===== src/rtl/io_map_pkg.sv =====
// io_map_pkg: shared IO address map for the CPU's memory-mapped IO blocks.
//  - SEL_* : addr[7:2] values of the input-port and output-port registers
//  - OFF_* : word offsets of the output-block registers from its base select
//  - CTRL / STATUS bit positions of the output block
//  - out_reg_e and decode_out_sel(): output-block register decode helper
package io_map_pkg;

    localparam int WIDTH_DEFAULT = 32;

    // Input-port block map (read-only partner block)
    localparam logic [5:0] SEL_IN_PORT0  = 6'b010000;
    localparam logic [5:0] SEL_IN_PORT1  = 6'b010001;
    localparam logic [5:0] SEL_IN_STATUS = 6'b010010;

    // Output-port block map
    localparam logic [5:0] SEL_OUT_BASE   = 6'b100000;
    localparam logic [5:0] OFF_OUT_PORT0  = 6'd0;
    localparam logic [5:0] OFF_OUT_PORT1  = 6'd1;
    localparam logic [5:0] OFF_OUT_PORT2  = 6'd2;
    localparam logic [5:0] OFF_OUT_CTRL   = 6'd3;
    localparam logic [5:0] OFF_OUT_STATUS = 6'd4;

    // CTRL register bits
    localparam int CTRL_COMMIT = 0;
    localparam int CTRL_AUTO   = 1;

    // STATUS register fields
    localparam int STATUS_DIRTY_LSB = 0;
    localparam int STATUS_DIRTY_W   = 3;
    localparam int STATUS_CNT_LSB   = 8;

    typedef enum logic [2:0] {
        REG_PORT0,
        REG_PORT1,
        REG_PORT2,
        REG_CTRL,
        REG_STATUS,
        REG_NONE
    } out_reg_e;

    // Offset from the block base; the subtraction wraps in 6 bits, so any
    // select below the base lands far above OFF_OUT_STATUS and decodes as none.
    function automatic out_reg_e decode_out_sel(input logic [5:0] sel,
                                                input logic [5:0] base);
        logic [5:0] off;
        off = sel - base;
        case (off)
            OFF_OUT_PORT0:  return REG_PORT0;
            OFF_OUT_PORT1:  return REG_PORT1;
            OFF_OUT_PORT2:  return REG_PORT2;
            OFF_OUT_CTRL:   return REG_CTRL;
            OFF_OUT_STATUS: return REG_STATUS;
            default:        return REG_NONE;
        endcase
    endfunction

endpackage


===== src/rtl/io_output_mux.sv =====
// io_output_mux: combinational readback select for the output-port block.
//  sel         in  6       addr[7:2] of the current access
//  stage0..2   in  WIDTH   staging registers
//  auto_mode   in  1       auto-commit flag (CTRL bit 1)
//  commit_cnt  in  CNT_W   commit counter
//  dirty       in  3       per-port staged-but-uncommitted flags
//  read_data   out WIDTH   selected register, 0 for unmapped selects
module io_output_mux
    import io_map_pkg::*;
#(
    parameter int         WIDTH    = WIDTH_DEFAULT,
    parameter int         CNT_W    = 8,
    parameter logic [5:0] SEL_BASE = SEL_OUT_BASE
) (
    input  logic [5:0]       sel,
    input  logic [WIDTH-1:0] stage0,
    input  logic [WIDTH-1:0] stage1,
    input  logic [WIDTH-1:0] stage2,
    input  logic             auto_mode,
    input  logic [CNT_W-1:0] commit_cnt,
    input  logic [2:0]       dirty,
    output logic [WIDTH-1:0] read_data
);

    always_comb begin
        read_data = '0;
        case (decode_out_sel(sel, SEL_BASE))
            REG_PORT0: read_data = stage0;
            REG_PORT1: read_data = stage1;
            REG_PORT2: read_data = stage2;
            REG_CTRL:  read_data[CTRL_AUTO] = auto_mode;
            REG_STATUS: begin
                read_data[STATUS_CNT_LSB +: CNT_W]            = commit_cnt;
                read_data[STATUS_DIRTY_LSB +: STATUS_DIRTY_W] = dirty;
            end
            default:   read_data = '0;
        endcase
    end

endmodule


===== src/rtl/io_output_reg.sv =====
// io_output_reg: memory-mapped output ports with staged, atomic commit.
// CPU stores go to per-port staging registers; a CTRL commit copies all of
// them to the physical ports on one edge. In auto mode a port store drives
// its output directly.
//  io_clk         in  1      IO clock, all state on posedge
//  reset          in  1      synchronous active-high reset
//  addr           in  32     CPU byte address, addr[7:2] decoded
//  io_wen         in  1      store strobe
//  io_byte_en     in  4      byte lanes for port stores
//  io_write_data  in  WIDTH  store data
//  io_read_data   out WIDTH  combinational readback of addr
//  out_port0..2   out WIDTH  committed output ports
//  update_pulse   out 1      one cycle high after each commit edge
// Byte lanes assume WIDTH >= 32.
module io_output_reg
    import io_map_pkg::*;
#(
    parameter int         WIDTH    = WIDTH_DEFAULT,
    parameter logic [5:0] SEL_BASE = SEL_OUT_BASE,
    parameter int         CNT_W    = 8
) (
    input  logic             io_clk,
    input  logic             reset,
    input  logic [31:0]      addr,
    input  logic             io_wen,
    input  logic [3:0]       io_byte_en,
    input  logic [WIDTH-1:0] io_write_data,
    output logic [WIDTH-1:0] io_read_data,
    output logic [WIDTH-1:0] out_port0,
    output logic [WIDTH-1:0] out_port1,
    output logic [WIDTH-1:0] out_port2,
    output logic             update_pulse
);

    logic [WIDTH-1:0] stage   [0:2];
    logic [WIDTH-1:0] out_reg [0:2];
    logic [2:0]       dirty;
    logic             auto_mode;
    logic [CNT_W-1:0] commit_cnt;

    logic [5:0]       sel;
    out_reg_e         region;
    logic             port_store;
    logic             ctrl_store;
    logic             commit_go;
    logic [1:0]       port_idx;
    logic [WIDTH-1:0] merged;
    logic             unused_addr;

    assign sel         = addr[7:2];
    assign unused_addr = ^{addr[31:8], addr[1:0]};

    function automatic logic [WIDTH-1:0] merge_bytes(input logic [WIDTH-1:0] old_val,
                                                     input logic [WIDTH-1:0] new_val,
                                                     input logic [3:0]       be);
        logic [WIDTH-1:0] result;
        result = old_val;
        for (int i = 0; i < 4; i++) begin
            if (be[i]) begin
                result[8*i +: 8] = new_val[8*i +: 8];
            end
        end
        return result;
    endfunction

    // A store with no byte lanes enabled is treated as if it never happened.
    always_comb begin
        region     = decode_out_sel(sel, SEL_BASE);
        port_store = 1'b0;
        ctrl_store = 1'b0;
        port_idx   = 2'd0;
        case (region)
            REG_PORT0: begin port_idx = 2'd0; port_store = io_wen && (io_byte_en != 4'd0); end
            REG_PORT1: begin port_idx = 2'd1; port_store = io_wen && (io_byte_en != 4'd0); end
            REG_PORT2: begin port_idx = 2'd2; port_store = io_wen && (io_byte_en != 4'd0); end
            REG_CTRL:  ctrl_store = io_wen;
            default:   ;
        endcase
        commit_go = ctrl_store && io_write_data[CTRL_COMMIT] && (dirty != 3'd0);
        merged    = merge_bytes(stage[port_idx], io_write_data, io_byte_en);
    end

    // Port stores and CTRL stores are mutually exclusive (one address per
    // edge), so the two branches never fight over out_reg or the counter.
    // An auto-mode store leaves out_port equal to stage, so its dirty flag is
    // cleared. A commit copies the stage values from before this edge.
    always_ff @(posedge io_clk) begin
        if (reset) begin
            for (int i = 0; i < 3; i++) begin
                stage[i]   <= '0;
                out_reg[i] <= '0;
            end
            dirty        <= '0;
            auto_mode    <= 1'b0;
            commit_cnt   <= '0;
            update_pulse <= 1'b0;
        end else begin
            update_pulse <= 1'b0;
            if (port_store) begin
                stage[port_idx] <= merged;
                if (auto_mode) begin
                    out_reg[port_idx] <= merged;
                    dirty[port_idx]   <= 1'b0;
                    update_pulse      <= 1'b1;
                    commit_cnt        <= commit_cnt + CNT_W'(1);
                end else begin
                    dirty[port_idx]   <= 1'b1;
                end
            end
            if (ctrl_store) begin
                auto_mode <= io_write_data[CTRL_AUTO];
                if (commit_go) begin
                    for (int i = 0; i < 3; i++) begin
                        out_reg[i] <= stage[i];
                    end
                    dirty        <= '0;
                    update_pulse <= 1'b1;
                    commit_cnt   <= commit_cnt + CNT_W'(1);
                end
            end
        end
    end

    assign out_port0 = out_reg[0];
    assign out_port1 = out_reg[1];
    assign out_port2 = out_reg[2];

    io_output_mux #(
        .WIDTH    (WIDTH),
        .CNT_W    (CNT_W),
        .SEL_BASE (SEL_BASE)
    ) u_mux (
        .sel        (sel),
        .stage0     (stage[0]),
        .stage1     (stage[1]),
        .stage2     (stage[2]),
        .auto_mode  (auto_mode),
        .commit_cnt (commit_cnt),
        .dirty      (dirty),
        .read_data  (io_read_data)
    );

endmodule

===== config.mk =====
export PLATFORM = asap7
export DESIGN_NAME = io_output_reg
export DESIGN_NICKNAME = d
export VERILOG_FILES = /design/src/rtl/io_map_pkg.sv /design/src/rtl/io_output_mux.sv /design/src/rtl/io_output_reg.sv
export SDC_FILE = /design/constraint.sdc
export NUM_CORES = 1
export LEC_CHECK = 0
export BUFFER_PORTS_ARGS = -buffer_cell BUFx2_ASAP7_75t_R
export CORE_ASPECT_RATIO = 1.1
export CORE_UTILIZATION = 50
export CORNER = TC
export DETAILED_ROUTE_END_ITERATION = 8
export HOLD_SLACK_MARGIN = 5.0
export PLACE_DENSITY = 0.76
export SYNTH_ARGS = -nofsm -noshare
export SYNTH_HDL_FRONTEND = slang
export SYNTH_SLANG_ARGS = --single-unit

===== constraint.sdc =====
# times in ps, capacitances in fF
create_clock -name io_clk -period 480 [get_ports io_clk]
set_input_delay 144 -clock io_clk [delete_from_list [all_inputs] [get_ports io_clk]]
set_output_delay 144 -clock io_clk [all_outputs]
set_load 2 [all_outputs]

==> flow_summary.toml, run 1 <==
[run_status]
status = "finished with violations"
violations = "setup timing"

[sta]
fin_ws_ps = -7.65
min_period_over_period_pct = 102
skew_ps = 6.88
hold_violations = 0
fmax_ghz = 2.05
drv_slew = 0
tightest_slew_ps = 149
setup_violations = 11
min_period_ps = 488
rsz0062_at_grt = "true"
slew_headroom_pct = 53.4

[synth]
synth_comb_area_leader = "compound AO/OA/AOI/OAI gates"
syn_nets = 1208
synth-seq-cells = 205
synthCells = 1137
yosysWarnings = 2
synth_ff_type = "DFFHQNx1"
yosys.area_share.simple_pct = 10.8
syn_area_per_cell_um2 = 0.137
syn_area_um2 = 156
synthAdderAreaFrac_pct = 0
synthArstFlopShare_pct = 0
synth_compound_area_share_pct = 38.7
yosysSeqAreaShare_pct = 38.4
synth_cell_types = 30
synth_xor_area_share_pct = 0.309

[final_layout]
multi_input_area_um2 = 77.6
layout_commonest_cell = "DFFHQNx1"
final_cell_mix = "DFFHQNx1 (205), BUFx2 (165), INVx1 (140)"
final_area_um2 = 177
fill_cells = 1596
nNetsFinal = 1374
diodes = 0
regArea_um2 = 59.8
syn_to_final_growth_pct = 13.5
final_util_pct = 57.3
drive_gt1_share_pct = 46.0

[global_route]
use_m4_pct = 2.68
grt_pass1_wl_um = 5880
grt_max_degree = 33
grtUsagem3_pct = 25.3
global_route.usage.total_pct = 12.0
first_global_vias = 10800
busiest_layer = "M2"
overflow = 0
grt_use_m2_pct = 27.2

[flow_run]
max_cap_violations = 0

[worst_hold_path]
hp-class = "flip-flop to flip-flop"

[clock_tree]
htree_levels = 1
clkLatencyLatePin_ps = 97
cts_buffers = 24
clockBufferDepth = 3
path_clk_slew_ps = 15
clock-sinks = 205
holdBufCountCts = 0
cts_tree = "done"
clock-root-buffer = "BUFx4"

[pwr]
power_leakage_nw = 162
powerDensity_nw_per_um2 = 6120
ir_drop_mv = 2.04
power_mw = 1.08

[setup_path]
path_class = "input port to output pin"
crit_required_ps = 336
cp_max_fo = 5
cp-end-kind = "output pin"
timing.critical_path.from_type = "input port"
worstPathArrival_ps = 344

[die]
die_h_um = 20.5
die-area_um2 = 386
coreArea_um2 = 308
rows = 68
start_util_pct = 50.5
pin_count = 200
die_w_um = 18.8

[drt]
wirelength_um = 3920
vias_per_cell = 8.11
drtPass1Iterations = 6
drt-initial-drc-count = 365
drcViolationCount = 0
drt-wirelength-per-cell_um = 2.70
ant_nets = 0
vias = 11800

[placed_design]
gp_congestion = 0.570
dp_hpwl_um = 2700
io_buffer_count = 173
dp_worst_setup_slack_ps = -14.8
placed_cell_area_um2 = 170
[Yosys cell counts, types with 25 or more instances]
master	number	area share [%]
OA22x2	34	3.2
AO221x1	32	3.0
BUFx6f	33	3.1
OR2x2	69	3.9
OA21x2	35	2.3
AND2x2	46	2.6
OAI21x1	51	3.8
AO22x2	25	2.3
DFFHQNx1	205	38
OAI22x1	117	11
BUFx2	84	3.9
INVx1	142	4.0
AOI21x1	66	4.9
OA211x2	69	5.2
AND3x1	39	2.2
[per-layer routing]
metal / up-vias / wire length [µm]
M1: 4373 / -
M2: 6310 / 1340
M3: 941 / 1920
M4: 162 / 507
M5: 2 / 152
M6: 0 / 0
M7: - / 0
[cell families (layout without fill, tap and decap cells)]
kind of cell           after synthesis  count (layout)
AND/OR/NAND/NOR                    188             188
flip-flops                         205             205
buffers and inverters              272             452
AO/OA/AOI/OAI                      469             469
XOR/XNOR                             3               3
[where the power goes]
part	internal (mW)	total [mW]	switching, mW	leakage, nW
combinational	0.0645	0.146	0.0814	109
sequential	0.518	0.528	0.0100	45.5
clock	0.230	0.407	0.177	7.86
total	0.812	1.08	0.269	162
[stage by stage]
| step | hold WS (ps) | cells | setup TNS, ps |
|---|---|---|---|
| floorplan | 51.4 | 1137 | 0 |
| global placement | 52.6 | 1409 | -142 |
| detailed placement | 52.9 | 1409 | -150 |
| CTS | 53.0 | 1453 | -14.9 |
| global route | 54.0 | 1453 | -62.4 |
| finish | 52.5 | 1453 | -30.0 |
[worst max-delay path, cell delays in order]
cell	delay, ps
BUFx12f	13
INVx4	6
OR4x1	37
OR3x1	41
BUFx3	31
OA222x2	35
OAI21x1	11
BUFx3	24
[cell type report]
class | instances | area share (%)
Multi-Input combinational cell | 660 | 44.0
Sequential cell | 205 | 33.8
Timing Repair Buffer | 269 | 13.0
Inverter | 143 | 3.59
Clock buffer | 40 | 3.38
Tap cell | 136 | 2.25
[final timing paths]
check / start / to / slack [ps] / cells after the start
max reg2reg: dirty[1] / out_reg[2][5] / 158 / 7
max: addr[7] / io_read_data[0] / -8 / 8
min: out_reg[0][24] / out_reg[0][24] / 52 / 1
min reg2reg: out_reg[0][24] / out_reg[0][24] / 52 / 1
[repair_timing]
| action | 4_1_cts | 5_1_grt |
|---|---|---|
| setup buffers | 2 | 0 |
| gates cloned | 2 | 0 |
| gates resized for setup | 31 | 1 |
| pin swaps | 14 | 3 |
| endpoints found under the setup margin | 11 | 11 |
(Power assumes the default switching activity.)
==> inputs of run 2 (changes only) <==
CELL_PAD_IN_SITES_DETAIL_PLACEMENT = 1   (was default)
CELL_PAD_IN_SITES_GLOBAL_PLACEMENT = 2   (was default)
CORE_UTILIZATION = 34   (was 50)
PLACE_DENSITY = default   (was 0.76)
PLACE_DENSITY_LB_ADDON = 0.1   (was default)
==> flow_summary.toml, run 2 (synthesis gave the netlist of run 1 again) <==
[die]
start_util_pct = 34.5
pin_count = 200
die_h_um = 24.4
die-area_um2 = 547
coreArea_um2 = 451
die_w_um = 22.4
rows = 82

[setup_path]
worstPathArrival_ps = 342
r2r_cells = 7
r2r-end = "out_reg[0][12]"
timing.critical_path.from_type = "input port"
worst_r2r_startpoint = "dirty[1]"
cp-endpoint = "io_read_data[2]"
path_class = "input port to output pin"
crit_required_ps = 336
cp_max_fo = 5
cp-end-kind = "output pin"
r2r_slack_ps = 145
cp-startpoint = "addr[6]"

[sta]
min_period_ps = 486
slew_headroom_pct = 64.7
fmax_ghz = 2.06
hold_violations = 0
setup_violations = 11
skew_ps = 7.00
min_period_over_period_pct = 101
rsz0062_at_grt = "true"
tightest_slew_ps = 113
fin_ws_ps = -5.59
drv_slew = 0

[final_layout]
final_util_pct = 39.7
layout_commonest_cell = "DFFHQNx1"
final_cell_mix = "DFFHQNx1 (205), BUFx2 (160), INVx1 (140)"
nNetsFinal = 1376
drive_gt1_share_pct = 45.8
diodes = 0
fill_cells = 2662
syn_to_final_growth_pct = 15.0

[pwr]
sequentialPowerShare_pct = 47.8
intPower_mw = 0.825
power_frac_clock_pct = 38.4
pwr-share-comb_pct = 13.8
power_leakage_nw = 166
ir_drop_mv = 2.40
powerDensity_nw_per_um2 = 6180
p_switching_mw = 0.280
p_sw_share_pct = 25.4

[global_route]
first_global_vias = 11000
global_route.usage.total_pct = 10.3
grt_pass1_wl_um = 6870
grt_max_degree = 39
overflow = 0

[drt]
drt-wirelength-per-cell_um = 3.24
drt-initial-drc-count = 209
wirelength_um = 4790
vias_per_cell = 8.01
dr_wl_m3_um = 2340
wl_m2_um = 2010
vias = 11800
drcViolationCount = 0
ant_nets = 0
m4_length_um = 323
drtPass1Iterations = 4

[flow_run]
max_cap_violations = 0

[run_status]
status = "finished with violations"
violations = "setup timing"

[placed_design]
gp_congestion = 0.563
dp_hpwl_um = 3340
io_buffer_count = 173
dp_worst_setup_slack_ps = -21.7

[clock_tree]
htree_levels = 1
clock-sinks = 205
path_clk_slew_ps = 16
cts_buffers = 14
clock-root-buffer = "BUFx8"
cts_tree = "done"
clkLatencyLatePin_ps = 82
clockBufferDepth = 3

[worst_hold_path]
hp-class = "flip-flop to flip-flop"
-- run 2: repair_timing --
item | 4_1_cts | 5_1_grt
pin swaps | 14 | 7
gates resized for setup | 41 | 3
setup buffers | 2 | 0
hold buffers | 0 | 0
cloned | 2 | 0
setup endpoints to repair | 11 | 14
-- run 2: worst min path at each step --
stage                         from             end  slack (ps)  cells past startpoint
floorplan           out_reg[2][21]  out_reg[2][21]          51                      1
global placement    out_reg[2][10]  out_reg[2][10]          53                      1
detailed placement  out_reg[2][23]  out_reg[2][23]          53                      1
CTS                 out_reg[2][23]  out_reg[2][23]          53                      1
global route        out_reg[2][23]  out_reg[2][23]          54                      1
finish              out_reg[2][23]  out_reg[2][23]          52                      1
-- run 2: per-stage QoR --
stage               cell area [µm²]  hold WS (ps)  power [mW]  std cells  TNS (ps)
global route                    179          54.2        1.13       1477     -81.0
detailed placement              172          53.1       0.696       1449      -450
finish                          179          52.4        1.11       1477     -35.3
floorplan                       156          51.4       0.655       1137         0
CTS                             179          53.1        1.11       1477     -23.0
global placement                172          52.7       0.696       1449      -448
-- run 2: area by class of cell --
class | count | area, µm² | share of cell area, %
clock buffers | 23 | 5.54 | 3.10
well taps | 164 | 4.78 | 2.67
clock inverters | 1 | 0.0729 | 0.0407
inverters | 143 | 6.36 | 3.55
repair buffers | 281 | 24.8 | 13.9
flip-flops and latches | 205 | 59.8 | 33.4
multi-input cells | 660 | 77.6 | 43.4
-- run 2: per-layer routing --
layer | up-vias | share of wire (%) | track usage, %
M1 | 4371 | - | -
M2 | 6771 | 42 | 24.1
M3 | 586 | 49 | 21.6
M4 | 109 | 6.8 | 2.41
M5 | 0 | 2.3 | 1.49
M6 | 0 | 0 | 0
M7 | - | 0 | 0
-- run 2: worst max-delay path, stage by stage --
cell and delay [ps]:
BUFx6f 15, OR4x1 37, OR3x1 42, BUFx3 31, OA222x2 35, OAI21x1 11
BUFx3 24
-- run 2: power groups by stage --
stage | Sequential, mW | Clock (mW) | Combinational (mW)
detailed placement | 0.544 | 0 | 0.151
finish | 0.528 | 0.424 | 0.153
floorplan | 0.543 | 0 | 0.113
global placement | 0.544 | 0 | 0.152
global route | 0.528 | 0.444 | 0.161
CTS | 0.529 | 0.431 | 0.154
